File: config.mk
export PLATFORM = asap7
export DESIGN_NAME = if1_fetch_buf_flat
export DESIGN_NICKNAME = d
export VERILOG_FILES = /design/src/rtl/if1_fetch_buf_if.sv /design/src/rtl/if1_fetch_buf.sv /design/src/flat_wrapper.sv
export SDC_FILE = /design/constraint.sdc
export NUM_CORES = 1
export LEC_CHECK = 0
export BUFFER_PORTS_ARGS = -buffer_cell BUFx2_ASAP7_75t_R
export CELL_PAD_IN_SITES_DETAIL_PLACEMENT = 0
export CELL_PAD_IN_SITES_GLOBAL_PLACEMENT = 1
export CORE_MARGIN = 0.75
export CORE_UTILIZATION = 27
export CORNER = BC
export CTS_CLUSTER_DIAMETER = 50
export DETAILED_ROUTE_END_ITERATION = 8
export MAX_ROUTING_LAYER = M5
export PLACE_DENSITY_LB_ADDON = 0.1
export SLEW_MARGIN = 30
export SYNTH_ARGS = -nofsm -noshare
export SYNTH_HDL_FRONTEND = slang
export SYNTH_SLANG_ARGS = --single-unit
File: constraint.sdc
# times in ps, capacitances in fF
create_clock -name clk -period 510 [get_ports clk]
set_input_delay 0 -clock clk [delete_from_list [all_inputs] [get_ports clk]]
set_output_delay 0 -clock clk [all_outputs]
set_load 5 [all_outputs]
File: src/rtl/if1_fetch_buf_if.sv
// Handshake and payload bundle between the ICache response port, the IF1 fetch
// buffer and the fetch FIFO / decoder. The buffer uses the slave view.
interface if1_fetch_buf_if #(
    parameter int FETCH_WIDTH = 2,
    parameter int EXC_W       = 7,
    parameter int COOKIE_W    = 32
);
    logic                      in_valid;
    logic                      in_ready;
    logic [31:0]               in_pc;
    logic [32*FETCH_WIDTH-1:0] in_data;
    logic [31:0]               in_badv;
    logic [EXC_W-1:0]          in_exception;
    logic [COOKIE_W-1:0]       in_cookie;

    logic                      out_valid;
    logic                      out_ready;
    logic [31:0]               out_pc;
    logic [32*FETCH_WIDTH-1:0] out_inst;
    logic [FETCH_WIDTH-1:0]    out_mask;
    logic [31:0]               out_badv;
    logic [EXC_W-1:0]          out_exception;
    logic [COOKIE_W-1:0]       out_cookie;

    modport master (
        output in_valid, in_pc, in_data, in_badv, in_exception, in_cookie, out_ready,
        input  in_ready, out_valid, out_pc, out_inst, out_mask, out_badv,
               out_exception, out_cookie
    );

    modport slave (
        input  in_valid, in_pc, in_data, in_badv, in_exception, in_cookie, out_ready,
        output in_ready, out_valid, out_pc, out_inst, out_mask, out_badv,
               out_exception, out_cookie
    );
endinterface

File: src/rtl/if1_fetch_buf.sv
// IF1 fetch buffer: registers ICache fetch packets into a DEPTH-entry ring,
// computing the per-lane valid mask at push time, with flush and async reset.
module if1_fetch_buf #(
    parameter int FETCH_WIDTH = 2,
    parameter int DEPTH       = 2,
    parameter int EXC_W       = 7,
    parameter int COOKIE_W    = 32
) (
    input  logic                       clk,
    input  logic                       rstn,
    input  logic                       flush,
    if1_fetch_buf_if.slave             bus,
    output logic [$clog2(DEPTH+1)-1:0] count
);
    localparam int LANE_W  = 32 * FETCH_WIDTH;
    localparam int LOG_FW  = $clog2(FETCH_WIDTH);
    localparam int START_W = (LOG_FW > 0) ? LOG_FW : 1;
    localparam int PTR_W   = (DEPTH > 1) ? $clog2(DEPTH) : 1;
    localparam int CNT_W   = $clog2(DEPTH + 1);

    logic [CNT_W-1:0]       r_count;
    logic [PTR_W-1:0]       r_wptr;
    logic [PTR_W-1:0]       r_rptr;

    logic [31:0]            r_pcMem     [DEPTH];
    logic [LANE_W-1:0]      r_dataMem   [DEPTH];
    logic [FETCH_WIDTH-1:0] r_maskMem   [DEPTH];
    logic [31:0]            r_badvMem   [DEPTH];
    logic [EXC_W-1:0]       r_excMem    [DEPTH];
    logic [COOKIE_W-1:0]    r_cookieMem [DEPTH];

    logic                   w_inReady;
    logic                   w_outValid;
    logic                   w_push;
    logic                   w_pop;
    logic [START_W-1:0]     w_start;
    logic [FETCH_WIDTH-1:0] w_mask;

    function automatic logic [PTR_W-1:0] nextPtr(input logic [PTR_W-1:0] p);
        if (p == PTR_W'(DEPTH - 1)) begin
            return '0;
        end
        return p + PTR_W'(1);
    endfunction

    // Handshake depends only on registered occupancy, never on out_ready.
    assign w_inReady  = (r_count < CNT_W'(DEPTH));
    assign w_outValid = (r_count != '0);
    assign w_push     = bus.in_valid && w_inReady && !flush;
    assign w_pop      = w_outValid && bus.out_ready && !flush;

    generate
        if (FETCH_WIDTH > 1) begin : g_start
            assign w_start = bus.in_pc[2 +: START_W];
        end else begin : g_noStart
            assign w_start = '0;
        end
    endgenerate

    // A faulting packet keeps only the lane the fetch began at.
    always_comb begin
        w_mask = '0;
        for (int i = 0; i < FETCH_WIDTH; i++) begin
            if (bus.in_exception != '0) begin
                w_mask[i] = (i == int'(w_start));
            end else begin
                w_mask[i] = (i >= int'(w_start));
            end
        end
    end

    always_ff @(posedge clk or negedge rstn) begin
        if (!rstn) begin
            r_count <= '0;
            r_wptr  <= '0;
            r_rptr  <= '0;
        end else if (flush) begin
            r_count <= '0;
            r_wptr  <= '0;
            r_rptr  <= '0;
        end else begin
            if (w_push) begin
                r_wptr <= nextPtr(r_wptr);
            end
            if (w_pop) begin
                r_rptr <= nextPtr(r_rptr);
            end
            case ({w_push, w_pop})
                2'b10:   r_count <= r_count + CNT_W'(1);
                2'b01:   r_count <= r_count - CNT_W'(1);
                default: r_count <= r_count;
            endcase
        end
    end

    // Payload storage needs no reset: every read is gated by out_valid.
    always_ff @(posedge clk) begin
        if (w_push) begin
            r_pcMem[r_wptr]     <= bus.in_pc;
            r_dataMem[r_wptr]   <= bus.in_data;
            r_maskMem[r_wptr]   <= w_mask;
            r_badvMem[r_wptr]   <= bus.in_badv;
            r_excMem[r_wptr]    <= bus.in_exception;
            r_cookieMem[r_wptr] <= bus.in_cookie;
        end
    end

    assign bus.in_ready      = w_inReady;
    assign bus.out_valid     = w_outValid;
    assign bus.out_pc        = w_outValid ? r_pcMem[r_rptr]     : '0;
    assign bus.out_inst      = w_outValid ? r_dataMem[r_rptr]   : '0;
    assign bus.out_mask      = w_outValid ? r_maskMem[r_rptr]   : '0;
    assign bus.out_badv      = w_outValid ? r_badvMem[r_rptr]   : '0;
    assign bus.out_exception = w_outValid ? r_excMem[r_rptr]    : '0;
    assign bus.out_cookie    = w_outValid ? r_cookieMem[r_rptr] : '0;
    assign count             = r_count;
endmodule

File: src/flat_wrapper.sv
// flat-port wrapper written by rule: the top's interface ports become plain ports
module if1_fetch_buf_flat 
#(
    parameter int FETCH_WIDTH = 2,
    parameter int DEPTH       = 2,
    parameter int EXC_W       = 7,
    parameter int COOKIE_W    = 32
)
  (clk, rstn, flush, count, bus_in_valid, bus_in_pc, bus_in_data, bus_in_badv, bus_in_exception, bus_in_cookie, bus_out_ready, bus_in_ready, bus_out_valid, bus_out_pc, bus_out_inst, bus_out_mask, bus_out_badv, bus_out_exception, bus_out_cookie);
  if1_fetch_buf_if #(.FETCH_WIDTH(FETCH_WIDTH), .EXC_W(EXC_W), .COOKIE_W(COOKIE_W)) bus_i ();
  input  logic clk;
  input  logic rstn;
  input  logic flush;
  output logic [$clog2(DEPTH+1)-1:0] count;
  input wire logic [$bits(bus_i.in_valid)-1:0] bus_in_valid;
  input wire logic [$bits(bus_i.in_pc)-1:0] bus_in_pc;
  input wire logic [$bits(bus_i.in_data)-1:0] bus_in_data;
  input wire logic [$bits(bus_i.in_badv)-1:0] bus_in_badv;
  input wire logic [$bits(bus_i.in_exception)-1:0] bus_in_exception;
  input wire logic [$bits(bus_i.in_cookie)-1:0] bus_in_cookie;
  input wire logic [$bits(bus_i.out_ready)-1:0] bus_out_ready;
  output wire logic [$bits(bus_i.in_ready)-1:0] bus_in_ready;
  output wire logic [$bits(bus_i.out_valid)-1:0] bus_out_valid;
  output wire logic [$bits(bus_i.out_pc)-1:0] bus_out_pc;
  output wire logic [$bits(bus_i.out_inst)-1:0] bus_out_inst;
  output wire logic [$bits(bus_i.out_mask)-1:0] bus_out_mask;
  output wire logic [$bits(bus_i.out_badv)-1:0] bus_out_badv;
  output wire logic [$bits(bus_i.out_exception)-1:0] bus_out_exception;
  output wire logic [$bits(bus_i.out_cookie)-1:0] bus_out_cookie;
  assign bus_i.in_valid = bus_in_valid;
  assign bus_i.in_pc = bus_in_pc;
  assign bus_i.in_data = bus_in_data;
  assign bus_i.in_badv = bus_in_badv;
  assign bus_i.in_exception = bus_in_exception;
  assign bus_i.in_cookie = bus_in_cookie;
  assign bus_i.out_ready = bus_out_ready;
  assign bus_in_ready = bus_i.in_ready;
  assign bus_out_valid = bus_i.out_valid;
  assign bus_out_pc = bus_i.out_pc;
  assign bus_out_inst = bus_i.out_inst;
  assign bus_out_mask = bus_i.out_mask;
  assign bus_out_badv = bus_i.out_badv;
  assign bus_out_exception = bus_i.out_exception;
  assign bus_out_cookie = bus_i.out_cookie;
  if1_fetch_buf #(.FETCH_WIDTH(FETCH_WIDTH), .DEPTH(DEPTH), .EXC_W(EXC_W), .COOKIE_W(COOKIE_W)) u_core (.clk(clk), .rstn(rstn), .flush(flush), .bus(bus_i), .count(count));
endmodule
# == Word-level counts from Yosys, hierarchy flattened ==
# Memories as Yosys holds them, arrays and structs flattened.
# Index checks and enable logic that the tools add are counted.
# word_totals
memories,6
output_inout_bits,173
regBits,4
mem_bits_rw,338
word_cells,54
inputBits,172
# op_classes
muxes,26
n_reduce_logical,10
addsub,4
n_eq_ne,2
bitwise_logic,1
n_lt_le_gt_ge,2
# memory_table
name,depth,width,read_ports,rd_clocked_by_memory_dff,write_ports,line_no,source
u_core.r_dataMem,2,64,1,0,1,if1_fetch_buf.sv:26,logic [LANE_W-1:0] r_dataMem [DEPTH];
u_core.r_badvMem,2,32,1,0,1,if1_fetch_buf.sv:28,logic [31:0] r_badvMem [DEPTH];
u_core.r_cookieMem,2,32,1,0,1,if1_fetch_buf.sv:30,logic [COOKIE_W-1:0] r_cookieMem [DEPTH];
u_core.r_pcMem,2,32,1,0,1,if1_fetch_buf.sv:25,logic [31:0] r_pcMem [DEPTH];
u_core.r_excMem,2,7,1,0,1,if1_fetch_buf.sv:29,logic [EXC_W-1:0] r_excMem [DEPTH];
u_core.r_maskMem,2,2,1,0,1,if1_fetch_buf.sv:27,logic [FETCH_WIDTH-1:0] r_maskMem [DEPTH];
# ops
cell,n
32-bit 2-to-1 mux,3
64-bit 2-to-1 mux,1
1-bit 2-to-1 mux,18
7-bit 2-to-1 mux,1
7-bit nonzero test,1
2-bit nonzero test,3
1-bit logical AND,4
2-bit 2-to-1 mux,2
2-bit case mux with 2 select lines,1
3-bit nonzero test,1
1-bit adder (second input constant),2
2-bit by 1-bit adder with 2-bit output (second input constant),1
2-bit by 1-bit equality test with 1-bit output (second input constant),1
2-bit equality test (second input constant),1
2-bit less-than comparator (second input constant),1
2-bit by 1-bit subtractor with 2-bit output (second input constant),1
1-bit >= comparator (first input constant),1
1-bit zero test,1
1-bit NOT,1

# == Logic depth before layout (Yosys ltp) ==
# Gate-level depths: netlist (run 1).
# logic_depth
ltp_word,8
depth_mapped,7
ltp_nobuf,3

# == Worst setup path before layout (run 1) ==
# No wires, ideal clock.
# synth_path
path_type,reg-to-reg
from,register u_core.r_count[1] (netlist: u_core.count[1])
to,memory u_core.r_cookieMem[1][0]
path_slack_ps,322.4
stages_incl_launch_ff,6
arrival_time_ps,172.5
setup_ps,15.2
path_cell_list,DFFASRHQNx1 > AND2x4 > NAND2x2 > BUFx3 > BUFx2 > AO21x1
# synth_between
elab_chain_len,5
# synth_rtl
item,line_no,source
from (decl),if1_fetch_buf.sv:21,logic [CNT_W-1:0] r_count;
from (signal assigned),if1_fetch_buf.sv:89,2'b10: r_count <= r_count + CNT_W'(1);
from (signal assigned),if1_fetch_buf.sv:90,2'b01: r_count <= r_count - CNT_W'(1);
from (signal assigned),if1_fetch_buf.sv:91,default: r_count <= r_count;
2-bit less-than comparator,if1_fetch_buf.sv:47,assign w_inReady = (r_count < CNT_W'(DEPTH));
1-bit logical AND (2 in series),if1_fetch_buf.sv:49,assign w_push = bus.in_valid && w_inReady && !flush;
1-bit 2-to-1 mux,if1_fetch_buf.sv:98,if (w_push) begin
1-bit 2-to-1 mux (not written as such),if1_fetch_buf.sv:104,r_cookieMem[r_wptr] <= bus.in_cookie;
to (decl),if1_fetch_buf.sv:30,
# No other way between the ends.

# == Worst setup path in the final report (run 1) ==
# layout_path
from,register u_core.r_wptr
to,memory u_core.r_cookieMem[1][19]
# layout_rtl
item,line_no,source
from (decl),if1_fetch_buf.sv:22,logic [PTR_W-1:0] r_wptr;
from (signal assigned),if1_fetch_buf.sv:83,r_wptr <= nextPtr(r_wptr);
# No word-level cell before the write port.

==> results of run 1 <==
## placed cells by master, fill, tap and decap left out, types with 3 or more instances in the layout
cell type	instances
BUFx2	1405
INVx1	340
DFFHQNx1	338
AO21x1	335
NAND2x1	170
OA211x2	169
AND3x1	168
AND4x1	168
BUFx16f	22
BUFx3	15
BUFx6f	13
BUFx4f	7
AOI21x1	5
DFFASRHQNx1	4
TIEHIx1	4
OA21x2	3
AND2x2	3
BUFx8	3
BUFx12	3
## registers in the layout (all words and copies together) (netlist names)
register and cells:
u_core.r_badvMem 64, u_core.r_cookieMem 64, u_core.r_wptr 1, u_core.r_excMem 14, u_core.r_pcMem 64, u_core.r_dataMem 128, u_core.r_maskMem 4, u_core.count 2
u_core.r_rptr 1
## synth_stat cells (2+ instances only)
master and n:
AND2x2 3, AND3x1 168, AND4x1 168, AO21x1 335
AOI21x1 5, AOI22x1 2, BUFx2 138, BUFx3 34
BUFx6f 13, DFFASRHQNx1 4, DFFHQNx1 338, INVx1 340
NAND2x1 170, NAND2x2 2, OA211x2 169, OA21x2 3
OR3x1 2, OR4x1 2
## cell type report
type / count / share of cell area
timing repair buffer: 1433 / 0.317
sequential: 342 / 0.297
multi-input combinational: 1034 / 0.293
inverter: 341 / 0.0444
clock buffer: 36 / 0.0254
tap: 268 / 0.0232
tie: 4 / 0.000519
clock inverter: 1 / 0.000216
## cells by family after synthesis
group	Yosys count	synth area share
AO/OA/AOI/OAI	515	0.220
XOR/XNOR	1	0.000701
buffers and inverters	528	0.132
other	1	0.000191
flip-flops	342	0.437
AND/OR/NAND/NOR	518	0.210
## metrics by stage
stage               instances  hold WS (ps)  total power, uW  worst slack (ps)
CTS                      2878         -56.6             3460               142
global route             3459         -46.8             3730               117
finish                   3459         -43.2             3610               115
floorplan                1908         -16.9             2340               322
global placement         2361          1.30             2490               173
detailed placement       2361          1.11             2490               171
## metal layers
layer,global-route usage,vias up
M7,-,-
M3,0.174,892
M6,-,0
M2,0.198,12000
M4,0.0242,228
M5,0.0215,0
M1,-,8934
## how the worst max path moves through the flow
stage / endpoint / depth (start not counted)
2_1_floorplan: u_core.r_cookieMem[1][0] / 5
3_3_place_gp: u_core.r_dataMem[1][25] / 5
3_5_place_dp: u_core.r_dataMem[1][25] / 5
4_1_cts: u_core.r_cookieMem[1][7] / 7
5_1_grt: u_core.r_cookieMem[1][7] / 7
6_report: u_core.r_cookieMem[1][19] / 7
## worst register-to-register path, stage by stage (launching register included)
cell and delay, ps:
DFFASRHQNx1 91, NOR2x2 58, BUFx6f 49, BUFx6f 72, AND3x1 73, BUFx2 14
AO21x1 15, BUFx2 14
## power by group through the flow
| stage | clock network (uW) | registers [uW] | logic [uW] |
|---|---|---|---|
| 2_1_floorplan | 0 | 1600 | 734 |
| 3_3_place_gp | 0 | 1620 | 875 |
| 3_5_place_dp | 0 | 1620 | 877 |
| 4_1_cts | 863 | 1590 | 1020 |
| 5_1_grt | 887 | 1600 | 1240 |
| 6_report | 846 | 1580 | 1180 |
## timing repair
item,4_1_cts,5_1_grt
hold buffers,480,577
setup endpoints to repair,0,0
endpoints found under the hold margin,345,247
==> impl_metrics.py, run 1 <==
metrics = {
    "logic_synthesis": {
        "synth_area_leader_cell": "DFFHQNx1",
        "synth.distinct_cells": 27,
        "synth_flop_cell": "DFFHQNx1",
        "synth.avg_cell_area_um2": 0.120,
        "synth_area_um2": 229,
        "ys_ff_latch": 342,
        "yosysTopAreaCellShare": 0.431,
        "synthTopCellsByArea": "DFFHQNx1, AO21x1, OA211x2",
        "ys_warn_count": 1,
        "ys_async_sr_fraction": 0.0117,
        "synthCells": 1905,
        "synth-seq-area-share": 0.437,
    },
    "detailed_routing": {
        "wl_m3_mm": 3.52,
        "routed_wirelength_mm": 7.20,
        "ant_nets": 0,
        "drc": 0,
        "vias": 22100,
        "drt_pass1_iterations": 4,
        "m4WireLength_um": 466,
        "first_iter_violations": 393,
        "avgRoutedWirePerCell_um": 2.08,
        "dr.max_layer_used": "M5",
        "drt-vias-per-instance": 6.38,
        "drt-m2-wl_mm": 2.98,
    },
    "finish": {
        "design_area_um2": 337,
        "area_growth_pct": 47.2,
        "final_core_util": 0.401,
        "seqCellArea_um2": 100,
        "nFillCells": 4631,
        "final_nets": 3349,
        "diodes": 0,
        "multi_input_area_um2": 98.6,
        "layout-drive-gt1-share": 0.518,
    },
    "run": {
        "max-cap-violations": 0,
    },
    "setup_path": {
        "crit_arrival_ps": 458,
        "cpMaxStageDelayCell": "DFFASRHQNx1",
        "cp-start-kind": "register",
        "worstSetupPathType": "reg -> reg",
        "path_cells": "NOR2x2 -> BUFx6f -> BUFx6f -> AND3x1 -> BUFx2 -> AO21x1 -> BUFx2",
        "slowest_delay_ps": 91,
        "worstPathRequired_ps": 573,
        "crit_path_end_kind": "register",
        "r2r_start": "u_core.r_wptr",
        "crit_buf_inv": 4,
        "crit_fanout": 76,
        "regToRegSetupSlack_ps": 115,
        "rr_endpoint": "u_core.r_cookieMem[1][19]",
        "startpoint": "u_core.r_wptr",
        "r2r_cells": 7,
        "cp_top_family": "buffers and inverters",
    },
    "power": {
        "p_sw_frac": 0.296,
        "irDropWorstVdd_mv": 3.07,
        "clockPowerShare": 0.234,
        "p_sw_uw": 1070,
        "p_leak_uw": 0.206,
        "internal_power_uw": 2550,
        "combPwrFrac": 0.327,
        "seqPwrFrac": 0.439,
        "p_per_area_nw_per_um2": 10700,
    },
    "floorplan": {
        "core-area_um2": 841,
        "die_area_um2": 937,
        "placementRows": 107,
        "fp.dieW_um": 30.6,
        "pin_count": 345,
        "start_util": 0.272,
        "die_h_um": 30.6,
    },
    "placed_design": {
        "gp_congestion": 0.579,
        "dpl.hpwl_mm": 3.93,
        "portBuffers": 344,
        "placed_area_um2": 250,
    },
    "sta": {
        "tightest_slew_ps": 203,
        "fin_crit_sh": 0.775,
        "setup_violations": 0,
        "finalMaxSlewViolations": 0,
        "holdWs_ps": -43.2,
        "fmax_mhz": 2530,
        "setup_tns_ps": 0,
        "grt_setup_unrepaired": "false",
        "clock-skew-final_ps": 10.7,
        "period_needed_ps": 395,
        "relSlewSlack": 0.366,
        "finalHoldViolations": 73,
    },
    "grt": {
        "grt_max_degree": 116,
        "track_usage": 0.112,
        "grt_pass1_vias": 18600,
        "grt-ovfl-total": 0,
        "grt_pass1_wl_mm": 10.2,
    },
    "cts": {
        "numClockSinks": 342,
        "postCtsSetupBuffers": 0,
        "cts.path.max_buffers": 3,
        "insertion_delay_ps": 74,
        "cts_buffers": 21,
        "cts-root-buf": "BUFx8",
        "cts.clk_slew.worst_paths_ps": 14,
        "cts_tree": "built",
        "h-tree-depth": 1,
        "cts_resized": 0,
    },
    "min_path": {
        "hp-start": "bus_in_cookie[22]",
        "holdPathStages": 3,
        "hold_path_class": "in -> reg",
        "hold_path_end": "u_core.r_cookieMem[1][22]",
    },
    "outcome": {
        "violations": "negative hold slack",
        "status": "finished with violations",
    },
}
(Power assumes the default switching activity.)
==> run 2: changes to the inputs <==
Clock period 510 ps to 390 ps, I/O delays scaled along.
==> impl_metrics.py, run 2 (synthesis gave the netlist of run 1 again) <==
metrics = {
    "floorplan": {
        "die_area_um2": 937,
        "start_util": 0.272,
        "die_h_um": 30.6,
        "core-area_um2": 841,
        "fp.dieW_um": 30.6,
        "pin_count": 345,
        "placementRows": 107,
    },
    "finish": {
        "largest_reg_flops": 128,
        "diodes": 0,
        "final_cell_mix": "BUFx2, INVx1, DFFHQNx1",
        "final_nets": 3372,
        "area_growth_pct": 47.5,
        "final_common_cell": "BUFx2",
        "largest_register": "u_core.r_dataMem",
        "layout-drive-gt1-share": 0.521,
    },
    "setup_path": {
        "crit_fanout": 85,
        "worstSetupPathType": "reg -> out",
        "regToRegSetupSlack_ps": 107,
        "crit_arrival_ps": 312,
        "crit_path_end_kind": "primary output",
        "cp-start-kind": "register",
        "worstPathRequired_ps": 390,
    },
    "cts": {
        "cts-hold-fix-buffers": 485,
        "cts.path.max_buffers": 3,
        "postCtsSetupBuffers": 0,
        "insertion_delay_ps": 71,
        "cts-root-buf": "BUFx8",
        "cts_tree": "built",
        "cts_buffers": 21,
        "cts_resized": 0,
        "h-tree-depth": 1,
        "cts.clk_slew.worst_paths_ps": 14,
        "numClockSinks": 342,
    },
    "sta": {
        "setup_tns_ps": 0,
        "relSlewSlack": 0.283,
        "tightest_slew_ps": 229,
        "clock-skew-final_ps": 8.64,
        "grt_setup_unrepaired": "false",
        "fmax_mhz": 3210,
        "setup_violations": 0,
        "finalMaxSlewViolations": 0,
        "finalHoldViolations": 42,
        "fin_crit_sh": 0.799,
        "period_needed_ps": 312,
        "holdWs_ps": -22.9,
    },
    "detailed_routing": {
        "routed_wirelength_mm": 7.23,
        "first_iter_violations": 399,
        "drc": 0,
        "drt-vias-per-instance": 6.37,
        "vias": 22200,
        "drt_pass1_iterations": 4,
        "avgRoutedWirePerCell_um": 2.08,
        "ant_nets": 0,
    },
    "placed_design": {
        "gp_congestion": 0.573,
        "portBuffers": 344,
        "dpl.hpwl_mm": 4.13,
    },
    "outcome": {
        "violations": "negative hold slack",
        "status": "finished with violations",
    },
    "grt": {
        "grt_pass1_vias": 18900,
        "track_usage": 0.113,
        "grt-ovfl-total": 0,
        "grt_pass1_wl_mm": 10.3,
        "grt_max_degree": 87,
    },
    "run": {
        "max-cap-violations": 0,
    },
    "min_path": {
        "hold_path_class": "in -> reg",
    },
    "power": {
        "p_per_area_nw_per_um2": 13800,
        "total_power_uw": 4650,
        "p_leak_uw": 0.206,
        "irDropWorstVdd_mv": 4.13,
    },
}
run 2: through the flow:
| stage | instances | utilization | hold slack [ps] | instance area [um2] | worst slack, ps |
|---|---|---|---|---|---|
| 4_1_cts | 2895 | 0.350 | -55.3 | 294 | 80.1 |
| 6_report | 3479 | 0.401 | -22.9 | 337 | 78.4 |
| 3_5_place_dp | 2376 | 0.299 | 1.36 | 251 | 111 |
| 2_1_floorplan | 1908 | - | -16.9 | 229 | 202 |
| 3_3_place_gp | 2376 | 0.299 | 0.917 | 251 | 114 |
| 5_1_grt | 3479 | 0.401 | -27.8 | 337 | 55.5 |
run 2: area by class of cell:
class,instances,area (um2)
fill,4607,503
inverter,341,14.9
tie,4,0.175
tap,268,7.81
clock inverter,2,0.146
multi-input combinational,1034,98.6
clock buffer,32,7.60
sequential,342,100
timing repair buffer,1456,108
run 2: path summary, 6_finish.rpt:
path                                        startpoint                   endpoint  depth (start not counted)
worst max-delay path                     u_core.r_rptr           bus_out_inst[51]                          4
worst min-delay path                 bus_in_cookie[16]  u_core.r_cookieMem[0][16]                          5
worst max register to register         u_core.count[1]      u_core.r_excMem[1][1]                          5
worst min register to register  u_core.r_maskMem[1][1]     u_core.r_maskMem[1][1]                          1
max in group asynchronous                         rstn              u_core.r_rptr                          8
min in group asynchronous                         rstn            u_core.count[0]                          8
run 2: layer usage:
metal | track usage | up-vias | wire [um]
M7 | - | - | 0
M5 | 0.0186 | 0 | 209
M2 | 0.201 | 12000 | 3010
M1 | - | 8977 | -
M3 | 0.174 | 961 | 3480
M6 | - | 0 | 0
M4 | 0.0278 | 210 | 532
run 2: where the power goes:
part / leakage (uW) / switching (uW) / internal [uW]
clock network: 0.00745 / 492 / 535
registers: 0.0534 / 163 / 1910
logic: 0.145 / 729 / 821
total: 0.206 / 1380 / 3260
run 2: worst max-delay path, cell delays in order (launching register included):
cell,delay (ps)
DFFASRHQNx1,85
BUFx6f,41
NAND2x1,29
OA211x2,22
BUFx2,20
